===== src/rtl/brq_pkg.sv =====
// ---------------------------------------------------------------------------
// brq_pkg
// Shared definitions for the ICCM boot loader:
//   state_e    - loader FSM states
//   WordBytes  - bytes per ICCM word (data words and checksum word)
//   LenBytes   - bytes in the word-count header (LSB first)
//   maxWords() - largest word count that fits an ICCM of the given
//                byte-address width
// ---------------------------------------------------------------------------
package brq_pkg;

    typedef enum logic [2:0] {
        ST_IDLE,
        ST_LEN0,
        ST_LEN1,
        ST_DATA,
        ST_WRITE,
        ST_CHK,
        ST_DONE
    } state_e;

    localparam int WordBytes = 4;
    localparam int LenBytes  = 2;

    // Largest legal word count. Any count above this would push the last
    // word address past the top of the ICCM, so the loader rejects it
    // before writing anything and the byte address can never wrap.
    function automatic logic [31:0] maxWords(input int addrWidth);
        return 32'd1 << (addrWidth - 2);
    endfunction

endpackage


===== src/rtl/brq_word_pack.sv =====
// ---------------------------------------------------------------------------
// brq_word_pack
// Little-endian byte-to-word packer shared by the data and checksum phases.
// Ports:
//   clk_i   - clock, rising edge
//   rst_i   - synchronous active-high reset
//   valid_i - byte_i is being consumed this cycle
//   byte_i  - incoming byte
//   idx_i   - byte lane for byte_i (0 -> bits 7:0)
//   word_o  - assembled word, already including byte_i when valid_i=1
//   full_o  - this cycle completes the word (last lane written)
// ---------------------------------------------------------------------------
module brq_word_pack
    import brq_pkg::*;
(
    input  logic        clk_i,
    input  logic        rst_i,
    input  logic        valid_i,
    input  logic [7:0]  byte_i,
    input  logic [1:0]  idx_i,
    output logic [31:0] word_o,
    output logic        full_o
);

    logic [31:0] word_q;
    logic [31:0] word_d;

    // The incoming byte is merged combinationally so that the complete word
    // is available in the same cycle as its final byte.
    always_comb begin
        word_d = word_q;
        if (valid_i) begin
            word_d[{idx_i, 3'b000} +: 8] = byte_i;
        end
    end

    always_ff @(posedge clk_i) begin
        if (rst_i) begin
            word_q <= '0;
        end else if (valid_i) begin
            word_q <= word_d;
        end
    end

    assign word_o = word_d;
    assign full_o = valid_i && (idx_i == 2'(WordBytes - 1));

endmodule


===== src/rtl/iccm_loader.sv =====
// ---------------------------------------------------------------------------
// iccm_loader
// Receives a boot image over a byte stream and writes it into the ICCM
// while holding the core in reset.
// Stream format: 16-bit word count N (LSB first), N little-endian words,
// then a little-endian checksum word equal to the XOR of all data words.
// Ports:
//   brq_clk, brq_rst     - clock and synchronous active-high reset
//   load_start           - one-cycle request to begin a load (IDLE only)
//   rx_valid, rx_data    - byte stream from the serial receiver
//   rx_ready             - loader accepts the byte this cycle
//   iccm_we/addr/wdata   - ICCM write port, one word per WRITE cycle
//   load_busy            - a load is in progress
//   load_done            - one-cycle pulse at the end of every load
//   load_err             - sticky error: bad length, bad checksum, timeout
//   core_hold            - keeps the core in reset during reset or a load
// ---------------------------------------------------------------------------
module iccm_loader
    import brq_pkg::*;
#(
    parameter int DataWidth     = 32,
    parameter int AddrWidth     = 15,
    parameter int TimeoutCycles = 1000000
) (
    input  logic                 brq_clk,
    input  logic                 brq_rst,
    input  logic                 load_start,
    input  logic                 rx_valid,
    input  logic [7:0]           rx_data,
    output logic                 rx_ready,
    output logic                 iccm_we,
    output logic [AddrWidth-1:0] iccm_addr,
    output logic [DataWidth-1:0] iccm_wdata,
    output logic                 load_busy,
    output logic                 load_done,
    output logic                 load_err,
    output logic                 core_hold
);

    localparam int TimerWidth = $clog2(TimeoutCycles + 1);
    localparam logic [TimerWidth-1:0] TimerLast = TimerWidth'(TimeoutCycles - 1);

    state_e                 state_q;
    logic [15:0]            wordCount_q;
    logic [15:0]            wordIdx_q;
    logic [1:0]             byteIdx_q;
    logic [DataWidth-1:0]   checksum_q;
    logic [TimerWidth-1:0]  timer_q;
    logic [AddrWidth-1:0]   iccmAddr_q;
    logic [DataWidth-1:0]   iccmWdata_q;
    logic                   loadErr_q;

    logic        rxWaiting;
    logic        byteAccept;
    logic        packValid;
    logic [31:0] packWord;
    logic        packFull;
    logic [15:0] lenWord;

    assign rxWaiting  = (state_q == ST_LEN0) || (state_q == ST_LEN1) ||
                        (state_q == ST_DATA) || (state_q == ST_CHK);
    assign byteAccept = rxWaiting && rx_valid;
    assign packValid  = byteAccept && ((state_q == ST_DATA) || (state_q == ST_CHK));
    assign lenWord    = {rx_data, wordCount_q[7:0]};

    brq_word_pack u_word_pack (
        .clk_i   (brq_clk),
        .rst_i   (brq_rst),
        .valid_i (packValid),
        .byte_i  (rx_data),
        .idx_i   (byteIdx_q),
        .word_o  (packWord),
        .full_o  (packFull)
    );

    // Loader FSM. The idle-byte timer is handled ahead of the state case:
    // it only runs while a byte is expected, and an accepted byte restarts it.
    always_ff @(posedge brq_clk) begin
        if (brq_rst) begin
            state_q     <= ST_IDLE;
            wordCount_q <= '0;
            wordIdx_q   <= '0;
            byteIdx_q   <= '0;
            checksum_q  <= '0;
            timer_q     <= '0;
            iccmAddr_q  <= '0;
            iccmWdata_q <= '0;
            loadErr_q   <= 1'b0;
        end else begin
            if (rxWaiting) begin
                if (byteAccept) begin
                    timer_q <= '0;
                end else if (timer_q == TimerLast) begin
                    loadErr_q <= 1'b1;
                    state_q   <= ST_DONE;
                end else begin
                    timer_q <= timer_q + 1'b1;
                end
            end

            case (state_q)
                ST_IDLE: begin
                    if (load_start) begin
                        state_q     <= ST_LEN0;
                        loadErr_q   <= 1'b0;
                        wordCount_q <= '0;
                        wordIdx_q   <= '0;
                        byteIdx_q   <= '0;
                        checksum_q  <= '0;
                        timer_q     <= '0;
                        iccmAddr_q  <= '0;
                    end
                end

                ST_LEN0: begin
                    if (byteAccept) begin
                        wordCount_q[7:0] <= rx_data;
                        state_q          <= ST_LEN1;
                    end
                end

                ST_LEN1: begin
                    if (byteAccept) begin
                        wordCount_q[15:8] <= rx_data;
                        if (lenWord == 16'd0) begin
                            state_q <= ST_CHK;
                        end else if ({16'd0, lenWord} > maxWords(AddrWidth)) begin
                            loadErr_q <= 1'b1;
                            state_q   <= ST_DONE;
                        end else begin
                            state_q <= ST_DATA;
                        end
                    end
                end

                ST_DATA: begin
                    if (byteAccept) begin
                        byteIdx_q <= byteIdx_q + 2'd1;
                        if (packFull) begin
                            iccmWdata_q <= DataWidth'(packWord);
                            iccmAddr_q  <= AddrWidth'({wordIdx_q, 2'b00});
                            state_q     <= ST_WRITE;
                        end
                    end
                end

                ST_WRITE: begin
                    checksum_q <= checksum_q ^ iccmWdata_q;
                    wordIdx_q  <= wordIdx_q + 16'd1;
                    if (({1'b0, wordIdx_q} + 17'd1) < {1'b0, wordCount_q}) begin
                        state_q <= ST_DATA;
                    end else begin
                        state_q <= ST_CHK;
                    end
                end

                ST_CHK: begin
                    if (byteAccept) begin
                        byteIdx_q <= byteIdx_q + 2'd1;
                        if (packFull) begin
                            if (DataWidth'(packWord) != checksum_q) begin
                                loadErr_q <= 1'b1;
                            end
                            state_q <= ST_DONE;
                        end
                    end
                end

                ST_DONE: begin
                    state_q <= ST_IDLE;
                end

                default: begin
                    state_q <= ST_IDLE;
                end
            endcase
        end
    end

    assign rx_ready   = rxWaiting;
    assign iccm_we    = (state_q == ST_WRITE);
    assign iccm_addr  = iccmAddr_q;
    assign iccm_wdata = iccmWdata_q;
    assign load_busy  = (state_q != ST_IDLE);
    assign load_done  = (state_q == ST_DONE);
    assign load_err   = loadErr_q;
    assign core_hold  = brq_rst || load_busy;

endmodule


===== config.mk =====
export PLATFORM = asap7
export DESIGN_NAME = iccm_loader
export DESIGN_NICKNAME = d
export VERILOG_FILES = /design/src/rtl/brq_pkg.sv /design/src/rtl/brq_word_pack.sv /design/src/rtl/iccm_loader.sv
export SDC_FILE = /design/constraint.sdc
export NUM_CORES = 1
export LEC_CHECK = 0
export BUFFER_PORTS_ARGS = -buffer_cell BUFx4_ASAP7_75t_R
export CAP_MARGIN = 30
export CORE_UTILIZATION = 57
export CORNER = TC
export DETAILED_ROUTE_END_ITERATION = 10
export PLACE_DENSITY = 0.78
export SKIP_CTS_REPAIR_TIMING = 1
export SLEW_MARGIN = 20
export SYNTH_ARGS = -nofsm -noshare
export SYNTH_HDL_FRONTEND = slang
export SYNTH_SLANG_ARGS = --single-unit

===== constraint.sdc =====
# times in ps, capacitances in fF
create_clock -name brq_clk -period 500 [get_ports brq_clk]
set_clock_uncertainty 10 [all_clocks]
set_input_delay 50 -clock brq_clk [delete_from_list [all_inputs] [get_ports brq_clk]]
set_output_delay 50 -clock brq_clk [all_outputs]
set_load 3 [all_outputs]

# Yosys cells after proc, flatten, opt, wreduce, memory -nomap -nowiden
# Index checks and enable logic that the tools add are counted.
[word_totals]
regBits = 169
in_bits = 12
word_cells = 105
[op_classes]
addsub = 5
n_lt_le_gt_ge = 2
eq_ne = 15
n_shift = 2
muxes = 46
n_bitwise = 1
n_reduce_logical = 23
[ops]
columns = ["cell", "count"]
rows = [
  ["$mux W20", 5],
  ["$mux W32", 2],
  ["$pmux W32 S2", 1],
  ["$mux W15", 3],
  ["$mux W3", 13],
  ["$bwmux W32", 1],
  ["$ne A32 B32 Y1", 1],
  ["$pmux W16 S2", 1],
  ["$pmux W8 S2", 2],
  ["$shift A8 B7 Y32 const A", 1],
  ["$shiftx A8 B7 Y32", 1],
  ["$xor A32 B32 Y32", 1],
  ["$pmux W15 S2", 1],
  ["$add A20 B1 Y20 const B", 1],
  ["$eq A20 B20 Y1 const B", 1],
  ["$pmux W3 S6", 1],
  ["$add A16 B1 Y17 const B", 1],
  ["$lt A17 B16 Y1", 1],
  ["$add A16 B1 Y16 const B", 1],
  ["$gt A16 B14 Y1 const B", 1],
  ["$logic_not A16 Y1", 1],
  ["$mux W16", 1],
  ["$reduce_and A3 Y1", 4],
  ["$mux W1", 10],
  ["20 further kinds", 38],
]

# Logic depth before layout (Yosys ltp)
# Gate-level depths: netlist (run 1).
[logic_depth]
depth_word = 12
mapped_depth = 11
depth_no_buf = 9

# Cells and area by module
# From an unflattened synthesis (run 1), not the netlist that was laid out.
[unflattened]
cells_unflattened = 1058
area_unflattened_um2 = 132.474
[modules_own_cells]
columns = ["module", "n_inst", "cells_each", "area_per_inst_um2", "seq_area_each_um2"]
rows = [
  ["iccm_loader", 1, 856, 107.425, 39.366],
  ["brq_word_pack", 1, 202, 25.048, 9.331],
]

# Least setup slack after synthesis (run 1)
# OpenSTA, ideal clock, no wires.
[synth_path]
path_type = "register -> register"
start = "reg wordIdx_q[1]"
end = "reg state_q[2]"
setup_time_ps = 20.9
t_arrival_ps = 375.0
t_required_ps = 469.1
slack_ps = 94.1
stages_incl_launch_ff = 11
synth_period_minus_slack_ps = 405.9
path_cell_list = "DFFHQNx1 > BUFx2 > OR4x1 > BUFx3 > OR3x1 > OR4x1 > XNOR2x2 > OAI22x1 > OR4x1 > OR4x1 > OAI21x1"
[synth_via]
elab_chain_cells = 4
[synth_rtl]
columns = ["item", "line", "source"]
rows = [
  ["start, declared", "iccm_loader.sv:45", "logic [15:0] wordIdx_q;"],
  ["start signal, assigned", "iccm_loader.sv:149", "wordIdx_q <= wordIdx_q + 16'd1;"],
  ["$add A16 B1 Y17", "iccm_loader.sv:150", "if (({1'b0, wordIdx_q} + 17'd1) < {1'b0, wordCount_q}) begin"],
  ["$lt A17 B16 Y1", "iccm_loader.sv:150", ""],
  ["$mux W3", "iccm_loader.sv:150", ""],
  ["$pmux W3 S6", "iccm_loader.sv:101", "case (state_q)"],
  ["end signal, assigned", "iccm_loader.sv:104", "state_q <= ST_LEN0;"],
  ["end signal, assigned", "iccm_loader.sv:151", "state_q <= ST_DATA;"],
  ["end signal, assigned", "iccm_loader.sv:153", "state_q <= ST_CHK;"],
  ["end, declared", "iccm_loader.sv:43", "state_e state_q;"],
]
# No other way between the ends.
# A chain may end at the register's enable or synchronous reset.

# Final worst setup path (run 1)
[layout_path]
start = "reg state_q[1]"
end = "out iccm_we"
[layout_via]
elab_chain_cells = 1
[layout_rtl]
columns = ["item", "line", "source"]
rows = [
  ["start signal, assigned", "iccm_loader.sv:80", "state_q <= ST_IDLE;"],
  ["start signal, assigned", "iccm_loader.sv:95", "state_q <= ST_DONE;"],
  ["start signal, assigned", "iccm_loader.sv:104", ""],
  ["$eq A3 B3 Y1", "iccm_loader.sv:181", "assign iccm_we = (state_q == ST_WRITE);"],
  ["end, declared", "iccm_loader.sv:31", "output logic iccm_we,"],
]
# No other way between the ends.

==> run metrics, run 1 <==
RSZ-0062 raised after global routing=false; worst min path class=primary input to flip-flop; I/O pins=65; final wirelength=2600 µm; number of port buffers=slightly above 60; DP HPWL=around 1800 µm; Synth cell types=34; share of post-route cells with drive strength above 1=0.275; PnR worst setup slack=around 20 ps; clock-pin slew on the worst setup and hold paths=approximately 24 ps; Tot Pwr=~850 µW; CTS root buffer=BUFx4; fill count=1150; Cell Count, Final, Fillers Out=1211; Final ANT Viol Nets=0; CP Class=flip-flop to primary output; area occupied by multi-input gates=between 70 and 80 µm²; htree depth=4; leading area contributor after synthesis=DFFHQNx1; largest family of logic cells by synthesized area=simple AND/OR/NAND/NOR gates; Crit path arrival time=~420 ps; CP max FO=20; Tmin final=480 ps; cell mode on critical path=BUFx3; largest net degree at the start of global routing=just under 70; Compound-Gate Fraction of Synth Area=0.198; Post-Synthesis Cell Area=131 µm²; crit-path max cell delay=roughly 66 ps; adder-cell share of the synthesized area=0.00200; WL M2=approximately 1000 µm; Die X=about 17 µm; CP max stage cell=DFFHQNx1; CTS tree=built; Mean Syn Cell Area=roughly 0.12 µm²; gr ovfl total=0; Yosys warnings=1; status=finished, final reports clean; 1st-iter DRT viols=between 200 and 250; Max rail drop VDD=2740 µV; Pre-Repair DR Iteration Count=4; clk sinks=roughly 170; Critical Path, Cell by Cell=BUFx3, INVx1, BUFx3, OR3x1, INVx2, BUFx3, BUFx4; register bit count reported by yosys=roughly 170; antenna fix cells=0; top_reg_cell synth=DFFHQNx1; element type at the critical path start=flip-flop; Inserted Clock Buffers=17; Die Span Y=between 15 and 20 µm; pre-CTS setup slack=62.0 ps; Vias/cell=approximately 7.7; Slew @ Worst Pin=233 ps; Fin. Hold Viols=0; XOR/XNOR share of the synthesized area=0.0515; CP required=approximately 440 ps; Gate Count Post-Synth=roughly 1100; Slew Viols, Final=0; final setup fails=0; Power per Cell Area=~5900 nW/µm²; Final GP Congestion=0.580; Clock Latency Late Sink=just under 90 ps; WHS Path Cells=3; Yosys top cell area share=0.371; M4 WL post-DR=~280 µm; sequential cell area=a little under 50 µm²; P&R area growth vs syn=10.0%; via count=about 9300; register area share after synthesis=0.371; vias in the first global route=8407; CTS max path bufs=2; M3 wire length=~1300 µm; synth top area cells=DFFHQNx1 37%, AND3x1 6.5%, OR3x1 6.3%, NOR2x1 5.0%, OA21x2 4.7%; # DRC=0; R2R cell count=8; Post-Place Cells=1178; Simple-Gate Fraction of Synth Area=0.297; P_leak=~150 nW; Core Rows=55; Total GRT Usage=0.107; FFs w/ async S/R, synth=0; FMAX=2080 MHz; slew margin rel.=0.271; Core Util, Final=0.642; first-pass GRT wire length=4170 µm; # nets final=1100; Core Region=between 200 and 250 µm²; critical path endpoint category=primary output; period utilisation layout=0.960; Max-Cap Viols=0; DR WL/cell=~2.1 µm; DIE AREA=around 290 µm²; Initial Utilization=0.584
-- area by class of cell --
| cell class | instances | area share |
|---|---|---|
| Clock buffer | 20 | 0.0324 |
| Clock inverter | 12 | 0.0214 |
| Inverter | 106 | 0.0322 |
| Multi-Input combinational cell | 715 | 0.498 |
| Sequential cell | 167 | 0.338 |
| Tap cell | 110 | 0.0222 |
| Tie cell | 2 | 0.000606 |
| Timing Repair Buffer | 79 | 0.0553 |
-- synth_stat cells (3+ instances only) --
master / number
AND3x1: 97
OAI21x1: 37
AND4x1: 6
AOI22x1: 4
OR2x2: 10
OR4x1: 26
BUFx3: 3
AO32x1: 7
AO21x1: 67
OR5x1: 12
DFFHQNx1: 167
OA211x2: 33
XNOR2x2: 19
AND5x1: 4
AND2x2: 43
OR3x1: 95
NOR2x1: 75
XOR2x2: 22
NAND2x1: 59
INVx1: 106
NOR3x1: 3
AOI21x1: 15
OA21x2: 61
BUFx2: 73
AO221x1: 4
OAI22x1: 3
AOI211x1: 6
-- sequential cells by signal (all words and copies together) (netlist names) --
signal              count
wordIdx_q              16
wordCount_q            16
iccm_wdata             32
u_word_pack.word_q     32
state_q                 3
iccm_addr              13
byteIdx_q               2
timer_q                20
checksum_q             32
load_err                1
-- cell usage in the layout (no fill, tap or decap), types with 4 or more instances in the layout --
cell type,Yosys,layout
BUFx10,0,16
INVx1,106,105
OR2x2,10,10
DFFHQNx1,167,167
AO221x1,4,4
OR5x1,12,12
OA21x2,61,61
AO21x1,67,67
CKINVDCx6p67,0,4
AO32x1,7,7
AND3x1,97,97
BUFx3,3,13
XNOR2x2,19,19
NOR2x1,75,75
AOI22x1,4,4
BUFx4,0,63
OA211x2,33,33
AND2x2,43,43
AND5x1,4,4
OR4x1,26,26
AOI21x1,15,15
OAI21x1,37,37
NAND2x1,59,59
OR3x1,95,95
XOR2x2,22,22
AND4x1,6,6
AOI211x1,6,6
-- per-layer routing --
metal,GRT usage,share of wire
M2,0.268,0.39
M7,0,0
M4,0.0216,0.11
M3,0.210,0.48
M6,0,0
M5,0.0218,0.016
-- final timing paths --
| path | start | endpoint | slack (ps) |
|---|---|---|---|
| worst max-delay path | state_q[1]$_SDFF_PP0_ | iccm_we | 20 |
| worst max register to register | state_q[0]$_SDFF_PP0_ | load_err$_SDFF_PP0_ | 45 |
| worst min-delay path | brq_rst | u_word_pack.word_q[2]$_SDFFE_PP0P_ | 3 |
| worst min register to register | iccm_wdata[15]$_SDFFE_PP0P_ | iccm_wdata[15]$_SDFFE_PP0P_ | 51 |
-- critical path, delay by kind of cell, from the launching register on --
kind,cells,cell delay (ps)
buffers and inverters,6,217
flip-flops,1,66
AND/OR/NAND/NOR,1,41
-- where the power goes --
part | internal (mW) | total, mW | switching (mW) | leakage [nW]
combinational | 0.0144 | 0.0444 | 0.0299 | 105
clock | 0.220 | 0.407 | 0.187 | 9.28
sequential | 0.396 | 0.398 | 0.00197 | 36.5
total | 0.631 | 0.850 | 0.219 | 151
-- logic make-up after synthesis --
| group | count (synthesis) |
|---|---|
| and+or+nand+nor | 431 |
| other | 1 |
| DFF | 167 |
| buffers and inverters | 184 |
| adders and majority gates | 2 |
| xor gates and xnor gates | 42 |
| AOI/OAI and AO/OA | 240 |
-- through the flow --
stage          setup TNS, ps  hold slack, ps  area [µm²]
2_1_floorplan              0            49.4         131
3_3_place_gp               0            51.2         136
3_5_place_dp               0            51.3         136
4_1_cts                -2.14           -14.2         144
5_1_grt                    0            1.23         144
6_report                   0            2.89         144
No activity file was read; power rests on OpenSTA's default activity.
==> run 2: changes to the inputs <==
--- a/config.mk
+++ b/config.mk
@@ -7,10 +7,12 @@
 export LEC_CHECK = 0
 export BUFFER_PORTS_ARGS = -buffer_cell BUFx4_ASAP7_75t_R
 export CAP_MARGIN = 30
-export CORE_UTILIZATION = 57
+export CELL_PAD_IN_SITES_DETAIL_PLACEMENT = 1
+export CELL_PAD_IN_SITES_GLOBAL_PLACEMENT = 1
+export CORE_UTILIZATION = 48
 export CORNER = TC
 export DETAILED_ROUTE_END_ITERATION = 10
-export PLACE_DENSITY = 0.78
+export PLACE_DENSITY_LB_ADDON = 0.1
 export SKIP_CTS_REPAIR_TIMING = 1
 export SLEW_MARGIN = 20
 export SYNTH_ARGS = -nofsm -noshare
==> run 2 against run 1 <==
Net effect: sequential power barely moved; total power shrank 6.6%; sequential share of layout area grew 0.062 points; non-clock buffer count rose by 9; final cell count grew 1.5%; design area shrank 0.18%; critical path type unchanged; critical endpoint unchanged.
==> run metrics, run 2 (synthesized netlist as in run 1, its figures left out) <==
Fin. Hold Viols=0; Final ANT Viol Nets=0; share of post-route cells with drive strength above 1=0.280; cell mode on critical path=INVx1; period utilisation layout=0.890; Final GP Congestion=0.590; # nets final=1109; status=finished, final reports clean; fill count=~1900; DR WL/cell=2.42 µm; Critical Path, Cell by Cell=BUFx3, INVx1, OR3x1, INVx1, BUFx4; DIE AREA=about 340 µm²; clk sinks=approximately 170; I/O pins=65; Slew @ Worst Pin=between 150 and 200 ps; R2R setup slack=80 ps; number of port buffers=between 60 and 70; CP Class=flip-flop to primary output; Tmin final=~440 ps; Die Span Y=between 15 and 20 µm; commonest non-fill, non-tap cell in the layout=DFFHQNx1; worst reg2reg path startpoint=wordIdx_q[4]$_SDFFE_PP0P_; Slew Viols, Final=0; worst min path class=primary input to flip-flop; CP required=approximately 440 ps; element type at the critical path start=flip-flop; final setup fails=0; PnR worst setup slack=between 50 and 60 ps; final wirelength=2970 µm; CP Launch Point=state_q[1]$_SDFF_PP0_; CP max FO=16; CP max stage cell=INVx1; P&R area growth vs syn=9.82%; P_int=about 590 µW; Core Region=roughly 270 µm²; CTS max path bufs=2; Reg power frac=0.502; vias in the first global route=8891; Sw Ratio=0.260; CTS tree=built; critical path endpoint category=primary output; Vias/cell=roughly 7.7; 1st-iter DRT viols=215; # DRC=0; Logic pwr share=0.059; HP Start=rx_data[2]; Total GRT Usage=0.105; antenna fix cells=0; Inserted Clock Buffers=17; Initial Utilization=0.491; gr ovfl total=0; largest net degree at the start of global routing=69; clock share of power=0.439; pre-CTS setup slack=approximately 80 ps; via count=9504; htree depth=4; setup TNS=0 ps; slew margin rel.=0.518; crit-path max cell delay=roughly 68 ps; DP HPWL=slightly above 2000 µm; Clock Latency Late Sink=a little under 90 ps; first-pass GRT wire length=4620 µm; Die X=around 19 µm; Crit path arrival time=roughly 380 ps; RSZ-0062 raised after global routing=false; Core Rows=60; FMAX=between 2000 and 2500 MHz; P_leak=between 150 and 200 nW; Power per Cell Area=5510 nW/µm²; clock-pin slew on the worst setup and hold paths=about 18 ps; Pre-Repair DR Iteration Count=3; NetSw=~210 µW; most frequent cells in the layout=167 x DFFHQNx1, 106 x INVx1, 97 x AND3x1; CTS root buffer=BUFx4; Max rail drop VDD=approximately 2400 µV; Max-Cap Viols=0
run 2: changes by cell type in the layout (fill, tap and decap cells not counted), sizes merged:
cell and delta:
BUF +7, INV +4, CKINVDC -3
run 2: path summary, 6_finish.rpt:
path	endpoint	cells after the start
worst min-delay path	iccm_wdata[26]$_SDFFE_PP0P_	2
worst min register to register	iccm_wdata[15]$_SDFFE_PP0P_	1
worst max register to register	state_q[2]$_SDFF_PP0_	8
worst max-delay path	iccm_we	5
run 2: metal layers:
layer  share of wire  GRT usage  routed length, µm
M5             0.012     0.0155                 37
M4             0.078     0.0223                231
M2              0.43      0.264               1280
M7                 0          0                  0
M6                 0          0                  0
M3              0.48      0.207               1420
run 2: layout make-up:
class	instances	area, µm²	area share
Clock buffer	18	3.81	0.0264
Inverter	106	4.64	0.0322
Sequential cell	167	48.7	0.338
Tap cell	120	3.50	0.0243
Clock inverter	13	2.17	0.0151
Tie cell	2	0.0875	0.000608
Multi-Input combinational cell	715	71.9	0.499
Timing Repair Buffer	88	9.23	0.0641
run 2: stage by stage:
stage,total power [mW],cell area (µm²),utilization,instances,hold slack (ps)
finish,0.794,144,0.540,1229,5.92
global route,0.811,144,0.540,1229,2.27
CTS,0.797,143,0.537,1226,-0.868
detailed placement,0.460,137,0.515,1195,51.5
global placement,0.460,137,0.515,1195,51.3
floorplan,0.451,131,-,1068,49.4
run 2: critical path: cells and delay by family, from the launching register on:
family	cells	cell delay, ps
DFF	1	65
buffers and inverters	4	193
and+or+nand+nor	1	37
run 2: power groups by stage:
stage / registers (mW) / clock network [mW] / logic (mW)
detailed placement: 0.413 / 0 / 0.0466
CTS: 0.399 / 0.351 / 0.0468
global route: 0.398 / 0.364 / 0.0489
global placement: 0.413 / 0 / 0.0465
finish: 0.398 / 0.349 / 0.0467
floorplan: 0.413 / 0 / 0.0381
